`config.mk`:
```
export PLATFORM = asap7
export DESIGN_NAME = comb_gates_4b_pairwise_arb
export DESIGN_NICKNAME = d
export VERILOG_FILES = /design/src/rtl/comb_gates_4b_pairwise_arb_pkg.sv /design/src/rtl/comb_gates_4b_pairwise_arb_gates.sv /design/src/rtl/comb_gates_4b_pairwise_arb.sv
export SDC_FILE = /design/constraint.sdc
export NUM_CORES = 1
export LEC_CHECK = 0
export BUFFER_PORTS_ARGS = -buffer_cell BUFx2_ASAP7_75t_R
export CAP_MARGIN = 10
export CORE_AREA = 1.2 1.2 6.2 6.4
export CORNER = WC
export DETAILED_ROUTE_END_ITERATION = 12
export DIE_AREA = 0 0 7.4 7.6
export GPL_ROUTABILITY_DRIVEN = 1
export GPL_TIMING_DRIVEN = 0
export PLACE_DENSITY = 0.72
export SLEW_MARGIN = 20
export SYNTH_ARGS = -nofsm -noshare
export SYNTH_HDL_FRONTEND = slang
export SYNTH_SLANG_ARGS = --single-unit
```
`constraint.sdc`:
```
# times in ps, capacitances in fF
create_clock -name clk -period 760 [get_ports clk]
set_input_delay 38 -clock clk [delete_from_list [all_inputs] [get_ports clk]]
set_output_delay 38 -clock clk [all_outputs]
set_load 1 [all_outputs]
```
`src/rtl/comb_gates_4b_pairwise_arb_pkg.sv`:
```
// Shared types for the arbitrated 4-bit pairwise-gates unit.
package comb_gates_4b_pairwise_arb_pkg;

  localparam int unsigned NREQ_MAX = 8;

  typedef logic [3:0] gates_in_t;

  typedef struct packed {
    logic [2:0] g_and;
    logic [2:0] g_or;
    logic [2:0] g_xnor;
  } gates_out_t;

  typedef enum logic {StEmpty, StFull} buf_state_e;

endpackage

```
`src/rtl/comb_gates_4b_pairwise_arb_gates.sv`:
```
// Purely combinational pairwise gates over adjacent bits of a 4-bit operand.
module comb_gates_4b_pairwise
  import comb_gates_4b_pairwise_arb_pkg::*;
(
  input  gates_in_t  operand,
  output gates_out_t result
);

  always_comb begin
    result = '0;
    for (int k = 0; k < 3; k++) begin
      result.g_and[k]  = operand[k] & operand[k+1];
      result.g_or[k]   = operand[k] | operand[k+1];
      result.g_xnor[k] = ~(operand[k] ^ operand[k+1]);
    end
  end

endmodule

```
`src/rtl/comb_gates_4b_pairwise_arb.sv`:
```
// Round-robin shares one pairwise-gates unit among NREQ requesters; the result lands in a
// single-entry response buffer with val/rdy handshake.
module comb_gates_4b_pairwise_arb
  import comb_gates_4b_pairwise_arb_pkg::*;
#(
  parameter int unsigned NREQ = 2,
  parameter int unsigned IDW  = 1
) (
  input  logic              clk,
  input  logic              reset,
  input  logic [NREQ-1:0]   req_val,
  output logic [NREQ-1:0]   req_rdy,
  input  logic [4*NREQ-1:0] req_in_,
  output logic              resp_val,
  input  logic              resp_rdy,
  output logic [IDW-1:0]    resp_id,
  output logic [2:0]        resp_and,
  output logic [2:0]        resp_or,
  output logic [2:0]        resp_xnor
);

  buf_state_e     state_q, state_d;
  logic [IDW-1:0] ptr_q, ptr_d;
  logic [IDW-1:0] id_q;
  gates_out_t     data_q;

  logic           can_accept;
  logic           any_req;
  logic           grant_any;
  logic [IDW-1:0] win;
  logic [4:0]     scan_sum;
  logic [IDW-1:0] scan_idx;
  gates_in_t      mux_in;
  gates_out_t     gates_res;

  // Accept a new operand when empty, or when the current one leaves this cycle.
  assign can_accept = (state_q == StEmpty) | resp_rdy;

  always_comb begin
    any_req  = 1'b0;
    win      = '0;
    scan_sum = '0;
    scan_idx = '0;
    for (int j = 0; j < NREQ; j++) begin
      scan_sum = 5'(ptr_q) + 5'(j);
      scan_idx = IDW'(scan_sum % 5'(NREQ));
      if (!any_req && req_val[scan_idx]) begin
        any_req = 1'b1;
        win     = scan_idx;
      end
    end
  end

  // Reset term keeps grants off while reset is held low.
  assign grant_any = reset && can_accept && any_req;

  always_comb begin
    req_rdy = '0;
    if (grant_any) req_rdy[win] = 1'b1;
  end

  always_comb begin
    mux_in = '0;
    for (int i = 0; i < NREQ; i++) begin
      if (win == IDW'(i)) mux_in = req_in_[4*i +: 4];
    end
  end

  comb_gates_4b_pairwise u_gates (
    .operand (mux_in),
    .result  (gates_res)
  );

  always_comb begin
    state_d = state_q;
    ptr_d   = ptr_q;
    if (grant_any) begin
      state_d = StFull;
      ptr_d   = IDW'((5'(win) + 5'd1) % 5'(NREQ));
    end else if (resp_rdy) begin
      state_d = StEmpty;
    end
  end

  always_ff @(posedge clk) begin
    if (!reset) begin
      state_q <= StEmpty;
      ptr_q   <= '0;
      id_q    <= '0;
      data_q  <= '0;
    end else begin
      state_q <= state_d;
      ptr_q   <= ptr_d;
      if (grant_any) begin
        id_q   <= win;
        data_q <= gates_res;
      end
    end
  end

  assign resp_val  = (state_q == StFull);
  assign resp_id   = id_q;
  assign resp_and  = data_q.g_and;
  assign resp_or   = data_q.g_or;
  assign resp_xnor = data_q.g_xnor;

endmodule

```
`asap7_excerpts/config.mk`:
```
# Excerpt of asap7/config.mk
# A value set with ?= is a default, which the design's own settings replace.
export DONT_USE_CELLS          = *x1p*_ASAP7* *xp*_ASAP7*
export DONT_USE_CELLS          += SDF* ICG*
export IO_PLACER_H             ?= M4
export IO_PLACER_V             ?= M5
export MIN_ROUTING_LAYER       ?= M2
export MIN_CLK_ROUTING_LAYER   ?= M4
export MAX_ROUTING_LAYER       ?= M7
```
`asap7_excerpts/tech.lef`:
```
# Excerpt of asap7/lef/asap7_tech_1x_201209.lef
LAYER M2
  TYPE ROUTING ;
  DIRECTION HORIZONTAL ;
  WIDTH 0.018 ;
  PITCH 0.045 0.036 ;
END M2
LAYER M3
  TYPE ROUTING ;
  DIRECTION VERTICAL ;
  PITCH 0.036 ;
  WIDTH 0.018 ;
END M3
LAYER M4
  TYPE ROUTING ;
  DIRECTION HORIZONTAL ;
  PITCH 0.048 ;
  WIDTH 0.024 ;
END M4
LAYER M5
  TYPE ROUTING ;
  DIRECTION VERTICAL ;
  PITCH 0.048 ;
  WIDTH 0.024 ;
END M5
LAYER M6
  TYPE ROUTING ;
  DIRECTION HORIZONTAL ;
  PITCH 0.064 ;
  WIDTH 0.032 ;
END M6
LAYER M7
  TYPE ROUTING ;
  DIRECTION VERTICAL ;
  PITCH 0.064 ;
  WIDTH 0.032 ;
  TYPE ROUTING ;
  DIRECTION VERTICAL ;
END M7
# Excerpt of asap7/lef/asap7sc7p5t_28_R_1x_220121a.lef
SITE asap7sc7p5t
  CLASS CORE ;
  SIZE 0.054 BY 0.270 ;
END asap7sc7p5t
```
`asap7_excerpts/setRC.tcl`:
```
# Excerpt of asap7/setRC.tcl
# kohm/um and fF/um, for estimates until the routed wires are extracted.
set_layer_rc -layer M2 -resistance 4.62311E-02 -capacitance 1.84542E-01
set_layer_rc -layer M3 -resistance 3.63251E-02 -capacitance 1.53955E-01
set_layer_rc -layer M4 -resistance 2.03083E-02 -capacitance 1.89434E-01
set_layer_rc -layer M5 -resistance 1.93005E-02 -capacitance 1.71593E-01
set_layer_rc -layer M6 -resistance 1.18619E-02 -capacitance 1.76146E-01
set_layer_rc -layer M7 -resistance 1.25311E-02 -capacitance 1.47030E-01
set_wire_rc -signal -resistance 3.23151E-02 -capacitance 1.73323E-01
set_wire_rc -clock -resistance 5.13971E-02 -capacitance 1.44549E-01
```
`asap7_excerpts/cells.lib`:
```
/* Excerpt of the cell library that the flow read, with its values unchanged. Cells: for some kinds
   of gate, the type with the most total area after synthesis of run 1. It also covers part of the
   worst setup path after layout of run 1. Delay tables are given for some arcs of that path, cut to
   the rows and columns near its slews and loads. Where several tables fit an arc's edges, the
   slowest sets its delay; tables that set no delay on this path are left out. Further tables are
   examples, with their first few index points only. All files have the units and conditions of the
   first. Everything else is left out. */
/* asap7/lib/NLDM/asap7sc7p5t_AO_RVT_SS_nldm_211120.lib.gz */
library (asap7sc7p5t_AO_RVT_SS_nldm_211120) {
  delay_model : table_lookup;
  capacitive_load_unit (1,ff);
  leakage_power_unit : "1pW";
  time_unit : "1ps";
  voltage_unit : "1V";
  nom_temperature : 100;
  nom_voltage : 0.63;
  operating_conditions (PVT_0P63V_100C) {
    process : 1;
    temperature : 100;
    voltage : 0.63;
  }
  cell (AO21x1_ASAP7_75t_R) {
    area : 0.08748;
    leakage_power () {
      value : 1595.57;
    }
    pin (Y) {
      direction : output;
      function : "(A1 * A2) + (B)";
    }
    pin (A1) {
      direction : input;
      capacitance : 0.514506;
    }
    pin (A2) {
      direction : input;
      capacitance : 0.528252;
    }
    pin (B) {
      direction : input;
      capacitance : 0.529141;
    }
  }
}
/* asap7/lib/NLDM/asap7sc7p5t_INVBUF_RVT_SS_nldm_220122.lib.gz */
library (asap7sc7p5t_INVBUF_RVT_SS_nldm_211120) {
  lu_table_template (delay_template_7x7_x1) {
    variable_1 : input_net_transition;
    variable_2 : total_output_net_capacitance;
  }
  cell (BUFx12f_ASAP7_75t_R) {
    area : 0.26244;
    pin (Y) {
      direction : output;
      function : "A";
      timing () {
        related_pin : "A";
        timing_sense : positive_unate;
        timing_type : combinational;
        cell_rise (delay_template_7x7_x1) {
          index_1 ("20, 40");
          index_2 ("5.76, 11.52");
          values ( \
            "26.4584, 30.3715", \
            "32.95, 36.8993" \
          );
        }
      }
    }
    pin (A) {
      direction : input;
      capacitance : 2.17579;
    }
  }
  cell (BUFx2_ASAP7_75t_R) {
    area : 0.0729;
    pin (Y) {
      direction : output;
      function : "A";
      timing () {
        related_pin : "A";
        timing_sense : positive_unate;
        timing_type : combinational;
        cell_rise (delay_template_7x7_x1) {
          index_1 ("5, 10, 20");
          index_2 ("1.44, 2.88, 5.76");
          values ( \
            "24.4071, 29.7048, 39.3654", \
            "26.3042, 31.6256, 41.1868", \
            "29.897, 35.1704, 44.8399" \
          );
        }
      }
    }
    pin (A) {
      direction : input;
      capacitance : 0.5065;
    }
  }
}
/* asap7/lib/NLDM/asap7sc7p5t_OA_RVT_SS_nldm_211120.lib.gz */
library (asap7sc7p5t_OA_RVT_SS_nldm_211120) {
  lu_table_template (delay_template_7x7_x1) {
    variable_1 : input_net_transition;
    variable_2 : total_output_net_capacitance;
  }
  cell (OA21x2_ASAP7_75t_R) {
    area : 0.10206;
    pin (Y) {
      direction : output;
      function : "(A1 * B) + (A2 * B)";
      timing () {
        related_pin : "A1";
        timing_sense : positive_unate;
        timing_type : combinational;
        cell_rise (delay_template_7x7_x1) {
          index_1 ("40, 80");
          index_2 ("1.44, 2.88");
          values ( \
            "41.7221, 47.4843", \
            "52.1148, 57.9889" \
          );
        }
      }
      timing () {
        related_pin : "B";
        timing_sense : positive_unate;
        timing_type : combinational;
        when : "(A1 * !A2)";
        cell_rise (delay_template_7x7_x1) {
          index_1 ("20, 40");
          index_2 ("1.44, 2.88, 5.76");
          values ( \
            "35.238, 41.0318, 51.1656", \
            "40.1875, 45.9779, 56.11" \
          );
        }
      }
    }
    pin (A1) {
      direction : input;
      capacitance : 0.513005;
    }
    pin (A2) {
      direction : input;
      capacitance : 0.542924;
    }
    pin (B) {
      direction : input;
      capacitance : 0.531608;
    }
  }
}
/* asap7/lib/NLDM/asap7sc7p5t_SEQ_RVT_SS_nldm_220123.lib */
library (asap7sc7p5t_SEQ_RVT_SS_nldm_220123) {
  lu_table_template (delay_template_7x7) {
    variable_1 : input_net_transition;
    variable_2 : total_output_net_capacitance;
  }
  power_lut_template (passive_power_template_7x1) {
    variable_1 : input_transition_time;
  }
  cell (DFFHQNx1_ASAP7_75t_R) {
    area : 0.2916;
    leakage_power () {
      value : 3148.24;
    }
    pin (QN) {
      direction : output;
      function : "IQN";
      timing () {
        related_pin : "CLK";
        timing_sense : non_unate;
        timing_type : rising_edge;
        cell_rise (delay_template_7x7) {
          index_1 ("20, 40");
          index_2 ("1.44, 2.88");
          values ( \
            "82.0118, 94.5251", \
            "88.81, 101.323" \
          );
        }
      }
    }
    pin (CLK) {
      direction : input;
      capacitance : 0.446638;
      internal_power () {
        when : "(!D * !QN)";
        fall_power (passive_power_template_7x1) {
          index_1 ("5, 10, 20");
          values ( \
            "0.451302, 0.449199, 0.445102" \
          );
        }
      }
    }
    pin (D) {
      direction : input;
      capacitance : 0.524726;
    }
    ff (IQN,IQNN) {
      clocked_on : "CLK";
      next_state : "!D";
    }
  }
}
/* asap7/lib/NLDM/asap7sc7p5t_SIMPLE_RVT_SS_nldm_211120.lib.gz */
library (asap7sc7p5t_SIMPLE_RVT_SS_nldm_211120) {
  lu_table_template (delay_template_7x7_x1) {
    variable_1 : input_net_transition;
    variable_2 : total_output_net_capacitance;
  }
  cell (AND2x4_ASAP7_75t_R) {
    area : 0.1458;
    pin (Y) {
      direction : output;
      function : "(A * B)";
      timing () {
        related_pin : "B";
        timing_sense : positive_unate;
        timing_type : combinational;
        cell_rise (delay_template_7x7_x1) {
          index_1 ("10, 20");
          index_2 ("2.88, 5.76");
          values ( \
            "28.371, 33.9928", \
            "31.7077, 37.3114" \
          );
        }
      }
    }
    pin (A) {
      direction : input;
      capacitance : 0.952813;
    }
    pin (B) {
      direction : input;
      capacitance : 0.914873;
    }
  }
  cell (AND3x1_ASAP7_75t_R) {
    area : 0.08748;
    leakage_power () {
      value : 1507.8;
    }
    pin (Y) {
      direction : output;
      function : "(A * B * C)";
    }
    pin (A) {
      direction : input;
      capacitance : 0.548668;
    }
    pin (B) {
      direction : input;
      capacitance : 0.511133;
    }
    pin (C) {
      direction : input;
      capacitance : 0.510343;
    }
  }
  cell (XNOR2x2_ASAP7_75t_R) {
    area : 0.16038;
    leakage_power () {
      value : 3279.96;
    }
    pin (Y) {
      direction : output;
      function : "(A * B) + (!A * !B)";
    }
    pin (A) {
      direction : input;
      capacitance : 0.902191;
    }
    pin (B) {
      direction : input;
      capacitance : 0.858791;
    }
  }
}
```
# Yosys cells after proc, flatten, opt, wreduce, memory -nomap -nowiden

Index checks and enable logic that the tools add are counted.

Flip-flop bits (word level): 12
Input bits: 13
Output and inout bits: 13
Word-level logic and storage cells: 46

$add $sub $neg: 2
Order comparisons: 4
Mux-type cells: 14
Bitwise logic cells: 14
Reductions and logical operators: 6

Operators by type and width:

| cell                  | count |
|---|---|
| $mux W1               | 11 |
| $lt A1 B2 Y1 const B  | 3 |
| $logic_and A1 B1 Y1   | 4 |
| $mux W4               | 1 |
| $not A1 Y1            | 4 |
| $or A1 B1 Y1          | 4 |
| $and A1 B1 Y1         | 3 |
| $xor A1 B1 Y1         | 3 |
| $add A1 B1 Y1 const B | 2 |
| $mux W2               | 1 |
| $reduce_bool A2 Y1    | 1 |
| $demux W1 S1          | 1 |
| $ge A1 B1 Y1 const B  | 1 |
| $logic_not A1 Y1      | 1 |

# Logic depth before layout (Yosys ltp)

Gate-level depths: netlist of run 1.

Depth after elaboration: 11
Mapped depth: 5
Gate-level depth less buffers: 4

# Hierarchy

From an unflattened synthesis of run 1, not the netlist that was laid out.

Cells, all modules: 77
Area, all modules: 9.521 um^2

Modules (own cells, without submodules):

| module                     | instances | cells an instance | area each (um^2) | seq. area each (um^2) |
|---|---|---|---|---|
| comb_gates_4b_pairwise_arb | 1         | 68                | 8.471            | 3.499 |
| comb_gates_4b_pairwise     | 1         | 9                 | 1.050            | 0.000 |

# Least setup slack after synthesis of run 1

OpenSTA, ideal clock, no wires.

Path kind: register -> register
Start: register ptr_q
End: register data_q (netlist bit resp_or[0])
Setup time: 29.2 ps
Data arrival time: 271.2 ps
Setup slack: 459.5 ps
Stages on the path, launching flop included: 5
Clock period less this slack: 300.5 ps
Cell sequence: DFFHQNx1 NAND2x2 AND3x1 AO21x1 OA31x2

Longest elaborated chain between the ends: 8
Elaborated cells on any way between the ends: 14

Ends and longest elaborated chain:

| element                                    | line                                   | source |
|---|---|---|
| start: declaration                         | comb_gates_4b_pairwise_arb.sv:23       | `logic [IDW-1:0] ptr_q, ptr_d;` |
| start signal: assignment                   | comb_gates_4b_pairwise_arb.sv:93       | `ptr_q <= ptr_d;` |
| $mux W1 (implied by the code) (2 in a row) | comb_gates_4b_pairwise_arb.sv:47       | `if (!any_req && req_val[scan_idx]) begin` |
| $mux W1                                    | comb_gates_4b_pairwise_arb.sv:47       |  |
| $logic_not A1 Y1                           | comb_gates_4b_pairwise_arb.sv:47       |  |
| $logic_and A1 B1 Y1                        | comb_gates_4b_pairwise_arb.sv:47       |  |
| $mux W1                                    | comb_gates_4b_pairwise_arb.sv:47       |  |
| $mux W4                                    | comb_gates_4b_pairwise_arb.sv:65       | `if (win == IDW'(i)) mux_in = req_in_[4*i +: 4];` |
| $or A1 B1 Y1                               | comb_gates_4b_pairwise_arb_gates.sv:13 | `result.g_or[k] = operand[k] \| operand[k+1];` |
| end signal: assignment                     | comb_gates_4b_pairwise_arb.sv:96       | `data_q <= gates_res;` |
| end: declaration                           | comb_gates_4b_pairwise_arb.sv:25       | `gates_out_t data_q;` |

Parallel ways exist; a longest one is shown, timed or not. The select of a mux whose other input is x is not followed.
A chain may end at the register's enable or synchronous reset.

# Worst setup path after layout of run 1

Start: register state_q (netlist: resp_val)
End: output req_rdy[0]

Longest elaborated chain between the ends: 5

Ends and longest elaborated chain:

| element                          | line                             | source |
|---|---|---|
| start: declaration               | comb_gates_4b_pairwise_arb.sv:22 | `buf_state_e state_q, state_d;` |
| start signal: assignment         | comb_gates_4b_pairwise_arb.sv:87 | `state_q <= StEmpty;` |
| start signal: assignment         | comb_gates_4b_pairwise_arb.sv:92 | `state_q <= state_d;` |
| $not A1 Y1                       | comb_gates_4b_pairwise_arb.sv:37 | `assign can_accept = (state_q == StEmpty) \| resp_rdy;` |
| $or A1 B1 Y1                     | comb_gates_4b_pairwise_arb.sv:37 |  |
| $logic_and A1 B1 Y1 (2 in a row) | comb_gates_4b_pairwise_arb.sv:55 | `assign grant_any = reset && can_accept && any_req;` |
| $mux W2                          | comb_gates_4b_pairwise_arb.sv:59 | `if (grant_any) req_rdy[win] = 1'b1;` |
| end: declaration                 | comb_gates_4b_pairwise_arb.sv:12 | `output logic [NREQ-1:0] req_rdy,` |

No other way between the ends.

# The excerpt's cells in the synthesized netlist of run 1

Instances and area:

| library cell                  | count | area of all instances (um^2) |
|---|---|---|
| DFFHQNx1                      | 12    | 3.499 |
| AND3x1                        | 12    | 1.050 |
| XNOR2x2                       | 6     | 0.962 |
| AO21x1                        | 8     | 0.700 |
| OA21x2                        | 6     | 0.612 |
| BUFx12f                       | 1     | 0.262 |
| AND2x4                        | 1     | 0.146 |
| BUFx2                         | 1     | 0.073 |
| types not in the excerpt (13) | 31    | 3.368 |
| total                         | 78    | 10.673 |

# Cell delays on the worst setup path of the routed design of run 1

With extracted wires. A load is pins plus wire; the timer also models wire resistance, so a delay can differ from the table's value at that load.

Path kind: register -> output
Clock arrival at the launching flip-flop: 59.6 ps

Arcs:

| library cell | arc       | edges        | input wire delay (ps) | slew at the input (ps) | load capacitance (fF) | cell delay (ps) |
|---|---|---|---|---|---|---|
| DFFHQNx1     | CLK -> QN | rise -> rise | 0.0                   | 35.1                   | 2.21                  | 93.8 |
| OA21x2       | A1 -> Y   | rise -> rise | 0.2                   | 50.1                   | 2.65                  | 49.1 |
| OA21x2       | B -> Y    | rise -> rise | 0.3                   | 28.1                   | 3.24                  | 44.3 |
| BUFx12f      | A -> Y    | rise -> rise | 0.1                   | 31.8                   | 9.34                  | 32.4 |
| AND2x4       | B -> Y    | rise -> rise | 0.7                   | 19.4                   | 1.16                  | 28.1 |
| BUFx2        | A -> Y    | rise -> rise | 0.1                   | 13.2                   | 1.21                  | 26.6 |

Data arrival time: 335.2 ps
Data required time: 722.0 ps
Setup slack: 386.8 ps

==> results of run 1 <==
per-layer routing:
metal | up-vias | global-route usage [%] | part of all wire (%)
M7 | - | 0 | 0
M3 | 42 | 8.26 | 44
M1 | 322 | - | -
M2 | 413 | 8.82 | 37
M4 | 18 | 1.71 | 9.2
M5 | 0 | 3.60 | 8.7
M6 | 0 | 0 | 0
through the flow:
| stage | total power (µW) | worst slack [ps] | utilization, % | instances | area (µm²) |
|---|---|---|---|---|---|
| 2_1_floorplan | 26.2 | 460 | - | 78 | 10.7 |
| 3_3_place_gp | 29.6 | 447 | 56.7 | 139 | 13.5 |
| 3_5_place_dp | 29.8 | 444 | 56.7 | 139 | 13.5 |
| 4_1_cts | 37.1 | 385 | 57.6 | 142 | 13.8 |
| 5_1_grt | 38.2 | 375 | 57.6 | 142 | 13.8 |
| 6_report | 37.0 | 387 | 57.6 | 142 | 13.8 |
flip-flops by register name, indices dropped and copies added, names as in the netlist:
name and cells:
ptr_q 1, resp_id 1, resp_xnor 3, resp_val 1
resp_or 3, resp_and 3
power by group through the flow:
| stage | sequential, µW | clock, µW | combinational (µW) |
|---|---|---|---|
| 6_report | 17.1 | 7.79 | 12.1 |
| 5_1_grt | 17.2 | 8.36 | 12.7 |
| 4_1_cts | 17.1 | 7.85 | 12.2 |
| 3_5_place_dp | 17.6 | 0 | 12.1 |
| 3_3_place_gp | 17.6 | 0 | 12.0 |
| 2_1_floorplan | 17.6 | 0 | 8.65 |
cells by family after synthesis:
group / share of synthesized area [%]
AOI/OAI and AO/OA: 29.6
and+or+nand+nor: 19.7
buffers and inverters: 8.88
xor gates and xnor gates: 9.02
DFF: 32.8
layout by cell type, fill, tap and decap left out, drive strengths merged:
cell type | netlist | routed
XNOR2 | 6 | 6
NOR2 | 2 | 2
OA21 | 6 | 6
OR2 | 2 | 2
OAI22 | 1 | 1
OA211 | 2 | 2
NAND2 | 2 | 2
AND3 | 12 | 12
AO21 | 8 | 8
DFFHQN | 12 | 12
BUF | 3 | 31
OAI21 | 1 | 1
AND2 | 3 | 3
AO31 | 3 | 3
INV | 11 | 11
OR3 | 1 | 1
OA31 | 3 | 3
how the worst max path moves through the flow:
| stage | depth (start not counted) | slack [ps] | start | end |
|---|---|---|---|---|
| 5_1_grt | 5 | 375 | resp_val$_SDFFE_PN0P_ | req_rdy[0] |
| 6_report | 5 | 387 | resp_val$_SDFFE_PN0P_ | req_rdy[0] |
| 4_1_cts | 5 | 385 | resp_val$_SDFFE_PN0P_ | req_rdy[0] |
| 3_3_place_gp | 4 | 447 | ptr_q$_SDFFE_PN0P_ | resp_or[0]$_SDFFE_PN0P_ |
| 2_1_floorplan | 4 | 460 | ptr_q$_SDFFE_PN0P_ | resp_or[0]$_SDFFE_PN0P_ |
| 3_5_place_dp | 4 | 444 | ptr_q$_SDFFE_PN0P_ | resp_or[0]$_SDFFE_PN0P_ |
layout make-up:
class                   count  area [µm²]
fillers                   133        10.1
multi-input cells          52        6.23
repair buffers             25        1.82
plain buffers               3       0.423
clock buffers               3       0.219
inverters                  11       0.525
flip-flops and latches     12        3.50
well taps                  36        1.05
critical path: stages (launching register included):
cell      delay (ps)
DFFHQNx1          94
OA21x2            49
OA21x2            44
BUFx12f           32
AND2x4            28
BUFx2             27
==> metrics.cfg, run 1 <==
[power_and_ir_drop]
power_switching_uw = 10.5
power_frac_seq_pct = 46.2
p_clk_share_pct = 21.1
intPower_uw = 26.3
power_density_nw_per_um2 = 2690
leakage_uw = 0.158
combPwrFrac_pct = 32.7
max-vdd-ir-drop_mv = 1.12
switching_share_pct = 28.5

[logic_synthesis]
syn_nets = 91
seq_area_frac_synth_pct = 32.8
synthTopCellsByArea = DFFHQNx1, AND3x1, XNOR2x2, AO21x1, AO31x2
netlist_top_cells_count = AND3x1, DFFHQNx1, AO21x1, INVx1
ys.flop_type = DFFHQNx1
synth.avg_cell_area_um2 = 0.137
synth_top_area_cell = DFFHQNx1
synthCells = 78
ys_warn_count = 1
synth_cell_types = 21
synth_area_um2 = 10.7
synth_top_area_share_pct = 32.8
async_flop_share_pct = 0
ys_seq_elements = 12

[worst_hold_path]
hold_path_startpoint = resp_rdy
hold_path.class = input pin to flip-flop
min_delay_worst_endpoint = resp_id$_SDFFE_PN0P_
holdPathStages = 4

[flow_run]
maxCapViolCount = 0

[floorplan]
rows = 18
ios = 26
fp.dieH_um = 7.60
dieArea_um2 = 56.2
fp.coreArea_um2 = 23.9
start_util_pct = 44.7
die_x_um = 7.40

[placement]
finalWeightedCongestion = 0.463
io_buffers = 25
place_hpwl_um = 165

[timing]
hold_viol_final = 0
setup_viol = 0
final.period_utilization_pct = 49.1
fin_crit_ps = 373
finalSetupTns_ps = 0
worst_hold_slack_ps = 37.5
worst-slew-pin-transition_ps = 110
rsz0062_at_grt = false
fin_worst_skew_ps = 4.74
fmax_ghz = 2.68
slew_violations = 0
max-slew-margin-rel_pct = 65.7

[cts]
numClockSinks = 12
cts_setup_buffers = 0
cts_root_buf = BUFx2
cts_buffer_depth = 2
ctsResizeCount = 0
cts_tree = built
htree_num_levels = 1
hold_buffers = 0
cts.clk_slew.worst_paths_ps = 35
clk_latency_ps = 60
cts_buffers = 3

[finish]
nets = 121
drive_above_1_share_pct = 57.5
diodes = 0
area_growth_syn_to_layout_pct = 29.0

[setup_path]
endpoint_kind = primary output
cp-start-kind = flip-flop
crit_arrival_ps = 335
reg2reg_from = ptr_q$_SDFFE_PN0P_
cp.required_ps = 722
reg2reg_to = resp_or[1]$_SDFFE_PN0P_
regToRegSetupSlack_ps = 444
criticalPathCategory = flip-flop to primary output
crit_fanout = 10
ff2ff_path_depth = 4

[drt]
wl_per_cell_um = 1.38
wl_m4_um = 18
wirelength_um = 196
m2_length_um = 72
vias_per_cell = 5.60
drc = 0
wl_m3_um = 87
drtPass1Iterations = 1
detail_route.iter0.violations = 0
postRouteAntennaNets = 0
vias = 795

[global_routing]
grt_pass1_wl_um = 319
grt_pass1_vias = 798
globalRoute.totalOverflow = 0
grt_usage_pct = 4.53
grt_max_degree = 11

[outcome]
status = complete, no violations

No activity file was read; power rests on OpenSTA's default activity.
==> run 2, diff against run 1 <==
--- a/config.mk
+++ b/config.mk
@@ -13,7 +13,7 @@
 export DIE_AREA = 0 0 7.4 7.6
 export GPL_ROUTABILITY_DRIVEN = 1
 export GPL_TIMING_DRIVEN = 0
-export PLACE_DENSITY = 0.72
+export PLACE_DENSITY = 0.75
 export SLEW_MARGIN = 20
 export SYNTH_ARGS = -nofsm -noshare
 export SYNTH_HDL_FRONTEND = slang
==> constraint.sdc (replaced) <==
# times in ps, capacitances in fF
create_clock -name clk -period 340 [get_ports clk]
set_input_delay 17 -clock clk [delete_from_list [all_inputs] [get_ports clk]]
set_output_delay 17 -clock clk [all_outputs]
set_load 1 [all_outputs]
==> run 2 against run 1 <==
Sequential power rose by 120%. Non-clock buffer count rose by 9. Clock power rose to 2.9 times the previous value. Register-to-register slack got worse by 430 ps. Combinational power rose by 140%. Critical endpoint unchanged. Largest cell class unchanged.
==> metrics.cfg, run 2 (same netlist as run 1, synthesis figures left out) <==
[outcome]
status = complete, no violations

[placement]
io_buffers = 25
place_hpwl_um = 165
finalWeightedCongestion = 0.461
dp_slack_ps = 24.7

[cts]
cts_root_buf = BUFx2
cts_tree = built
numClockSinks = 12
cts_buffers = 3
clk_latency_ps = 60
htree_num_levels = 1
cts_buffer_depth = 2
cts.clk_slew.worst_paths_ps = 35
hold_buffers = 0

[drt]
drc = 0
drtPass1Iterations = 2
vias_per_cell = 5.19
vias = 789
postRouteAntennaNets = 0
wirelength_um = 205
wl_per_cell_um = 1.35
detail_route.iter0.violations = 38

[floorplan]
fp.dieH_um = 7.60
ios = 26
die_x_um = 7.40
start_util_pct = 44.7
dieArea_um2 = 56.2
fp.coreArea_um2 = 23.9
rows = 18

[setup_path]
cp-startpoint = resp_val$_SDFFE_PN0P_
endpoint_kind = primary output
cp-start-kind = flip-flop
reg2reg_from = resp_val$_SDFFE_PN0P_
criticalPathCategory = flip-flop to primary output
cp.required_ps = 323
crit_fanout = 5
crit_arrival_ps = 312

[worst_hold_path]
hold_path_startpoint = resp_rdy
hold_path.class = input pin to flip-flop

[finish]
final_common_cell = BUFx2
nets = 130
fill_cells = 147
drive_above_1_share_pct = 62.9
area_growth_syn_to_layout_pct = 37.4
layout_common_cells = BUFx2, AND3x1, DFFHQNx1
seqCellArea_um2 = 3.50
diodes = 0
multiInputGateArea_um2 = 6.25

[timing]
layout_setup_ws_ps = 11.4
final.period_utilization_pct = 96.7
slew_violations = 0
worst_hold_slack_ps = 17.3
finalSetupTns_ps = 0
setup_viol = 0
max-slew-margin-rel_pct = 67.2
fin_crit_ps = 329
hold_viol_final = 0
rsz0062_at_grt = false
fin_worst_skew_ps = 2.89
worst-slew-pin-transition_ps = 105
fmax_ghz = 3.04

[global_routing]
grt_pass1_vias = 784
grt_usage_pct = 4.68
globalRoute.totalOverflow = 0
grt_pass1_wl_um = 333
grt_max_degree = 11

[power_and_ir_drop]
power_density_nw_per_um2 = 6120
leakage_uw = 0.174
max-vdd-ir-drop_mv = 2.73

[flow_run]
maxCapViolCount = 0

-- run 2: through the flow --
stage / instances / total power (µW) / util, % / cell area [µm²]
2_1_floorplan: 78 / 58.5 / - / 10.7
3_3_place_gp: 139 / 66.0 / 56.7 / 13.5
3_5_place_dp: 139 / 66.4 / 56.7 / 13.5
4_1_cts: 145 / 88.0 / 58.7 / 14.0
5_1_grt: 152 / 92.9 / 61.4 / 14.7
6_report: 152 / 89.8 / 61.4 / 14.7
-- run 2: repair_timing --
action                     in CTS  in global routing
pin swaps                       0                  2
gates cloned                    0                  0
setup endpoints to repair       1                  1
gates resized for setup         0                  4
setup buffers                   2                  7
-- run 2: area by class of cell --
type | instances | share of cell area, %
Buffer | 3 | 2.88
Clock buffer | 4 | 2.29
Inverter | 11 | 3.58
Multi-Input combinational cell | 52 | 42.6
Sequential cell | 12 | 23.9
Tap cell | 36 | 7.16
Timing Repair Buffer | 34 | 17.6
-- run 2: worst max-delay path: stages (launching register included) --
cell	delay, ps
DFFHQNx1	85
OA21x2	48
OA21x2	35
BUFx12f	29
AND2x4	27
BUFx3	27
-- run 2: where the power goes --
part | total [µW] | internal, µW | switching [µW]
clock network | 22.3 | 11.2 | 11.1
logic | 29.5 | 16.9 | 12.5
registers | 38.0 | 36.8 | 1.24
-- run 2: path summary, 6_finish.rpt --
check	end	cells past startpoint	slack, ps
worst max register to register	resp_or[2]$_SDFFE_PN0P_	6	16
worst min-delay path	resp_id$_SDFFE_PN0P_	4	17
worst max-delay path	req_rdy[0]	5	11
worst min register to register	resp_id$_SDFFE_PN0P_	2	105
-- run 2: routing by layer --
layer	wire (µm)	vias up	global-route usage, %
M1	-	341	-
M2	76	397	9.52
M3	97	35	8.54
M4	15	16	1.86
M5	16	0	3.15
M6	0	0	0
M7	0	-	0
==> run 3, diff against run 2 <==
==> constraint.sdc (replaced) <==
# times in ps, capacitances in fF
create_clock -name clk -period 340 [get_ports clk]
set_input_delay 68 -clock clk [delete_from_list [all_inputs] [get_ports clk]]
set_output_delay 68 -clock clk [all_outputs]
set_load 1 [all_outputs]
==> run 3 against run 2 <==
The flow now finishes with violations (setup timing). Die area unchanged. Maximum frequency decreased by 5.2%. Critical path depth down 1. Clock skew grew 0.32 ps. Largest power group unchanged. Setup slack worse by 18 ps.
==> metrics.cfg, run 3 (same netlist as run 1, synthesis figures left out) <==
[setup_path]
crit_chain = OA21x2 -> OA21x2 -> AND2x4 -> BUFx6f
endpoint_kind = primary output
regToRegSetupSlack_ps = 17
crit_family = flip-flops
crit_buf_inv = 1
crit_arrival_ps = 278
cp.required_ps = 272
crit_fanout = 3
criticalPathCategory = flip-flop to primary output
path_common_cell = OA21x2
crit_slowest_cell = DFFHQNx1
max_stage_delay_ps = 85
cp-start-kind = flip-flop

[placement]
dp.cells = 139
finalWeightedCongestion = 0.461
io_buffers = 25
dp_slack_ps = 1.57
place_hpwl_um = 165

[timing]
hold_viol_final = 0
final.period_utilization_pct = 102
max-slew-margin-rel_pct = 67.1
fin_crit_ps = 346
rsz0062_at_grt = true
slew_violations = 0
finalSetupTns_ps = -12.3
fin_worst_skew_ps = 3.21
setup_viol = 2
worst-slew-pin-transition_ps = 105
fmax_ghz = 2.89
worst_hold_slack_ps = 67.5
layout_setup_ws_ps = -6.48

[flow_run]
maxCapViolCount = 0

[cts]
cts_root_buf = BUFx2
cts_tree = built
cts.clk_slew.worst_paths_ps = 36
htree_num_levels = 1
hold_buffers = 0
cts_buffers = 3
cts_buffer_depth = 2
numClockSinks = 12
clk_latency_ps = 60

[drt]
vias = 810
drc = 0
wirelength_um = 206
wl_m3_um = 95
vias_per_cell = 5.33
wl_per_cell_um = 1.36
postRouteAntennaNets = 0
drtPass1Iterations = 2
wl_m4_um = 16
detail_route.iter0.violations = 52
m2_length_um = 76

[finish]
area_growth_syn_to_layout_pct = 35.6
final_common_cell = BUFx2
layout_common_cells = BUFx2, AND3x1, DFFHQNx1
layout.cells.non_filler = 152
diodes = 0
drive_above_1_share_pct = 62.9
nets = 130
fill_cells = 142
utilization_pct = 60.6

[outcome]
violations = setup timing
status = complete, but fails checks

[floorplan]
fp.coreArea_um2 = 23.9
start_util_pct = 44.7
dieArea_um2 = 56.2
rows = 18
ios = 26
die_x_um = 7.40
fp.dieH_um = 7.60

[power_and_ir_drop]
max-vdd-ir-drop_mv = 2.75
leakage_uw = 0.168
power_density_nw_per_um2 = 6150

[global_routing]
grt_max_degree = 11
globalRoute.totalOverflow = 0
grt_usage_pct = 4.96
grt_pass1_vias = 814
grt_pass1_wl_um = 352

[worst_hold_path]
hold_path.class = input pin to flip-flop

==> run 3: cell types whose count changed in the layout (fill, tap and decap cells not counted) <==
| cell | before | now |
|---|---|---|
| BUFx12f | 1 | 0 |
| BUFx2 | 35 | 36 |
==> run 3: final timing paths <==
check | startpoint | end | cells after the start
setup reg to reg | resp_val$_SDFFE_PN0P_ | resp_or[2]$_SDFFE_PN0P_ | 5
hold / removal | resp_rdy | resp_id$_SDFFE_PN0P_ | 4
setup / recovery | resp_val$_SDFFE_PN0P_ | req_rdy[0] | 4
hold reg to reg | resp_id$_SDFFE_PN0P_ | resp_id$_SDFFE_PN0P_ | 2
==> run 3: what timing repair did <==
| action | CTS | global route |
|---|---|---|
| setup buffers | 7 | 3 |
| setup endpoints to repair | 2 | 7 |
| gates resized for setup | 2 | 4 |
| pin swaps | 2 | 3 |
==> run 3: where the power goes <==
part | internal [µW] | switching [µW] | leakage, µW
Clock | 11.2 | 11.2 | 0.00471
Sequential | 36.8 | 1.19 | 0.0334
Combinational | 16.2 | 12.4 | 0.130
Total | 64.1 | 24.8 | 0.168
==> run 3: area by class of cell <==
class	instances	area (µm²)	share of cell area, %
Inverter	11	0.525	3.63
Sequential cell	12	3.50	24.2
Multi-Input combinational cell	52	6.25	43.2
Tap cell	36	1.05	7.25
Timing Repair Buffer	35	2.65	18.3
Buffer	2	0.160	1.11
Clock buffer	4	0.335	2.32
==> run 3: worst register-to-register path, delay by kind of cell, from the launching register on <==
family / cells / stage delay (ps)
flip-flops: 1 / 84
buffers and inverters: 1 / 56
AO/OA/AOI/OAI: 4 / 165
==> run 3: layer usage <==
layer	share of wire, %	track usage (%)
M2	37	9.86
M3	46	9.37
M4	7.8	1.79
M5	8.7	3.37
M6	0	0
M7	0	0
==> run 3: metrics by stage <==
| stage | area (µm²) | total power (µW) |
|---|---|---|
| global placement | 13.5 | 66.0 |
| global route | 14.5 | 92.1 |
| CTS | 14.5 | 89.4 |
| floorplan | 10.7 | 58.5 |
| detailed placement | 13.5 | 66.4 |
| finish | 14.5 | 89.1 |
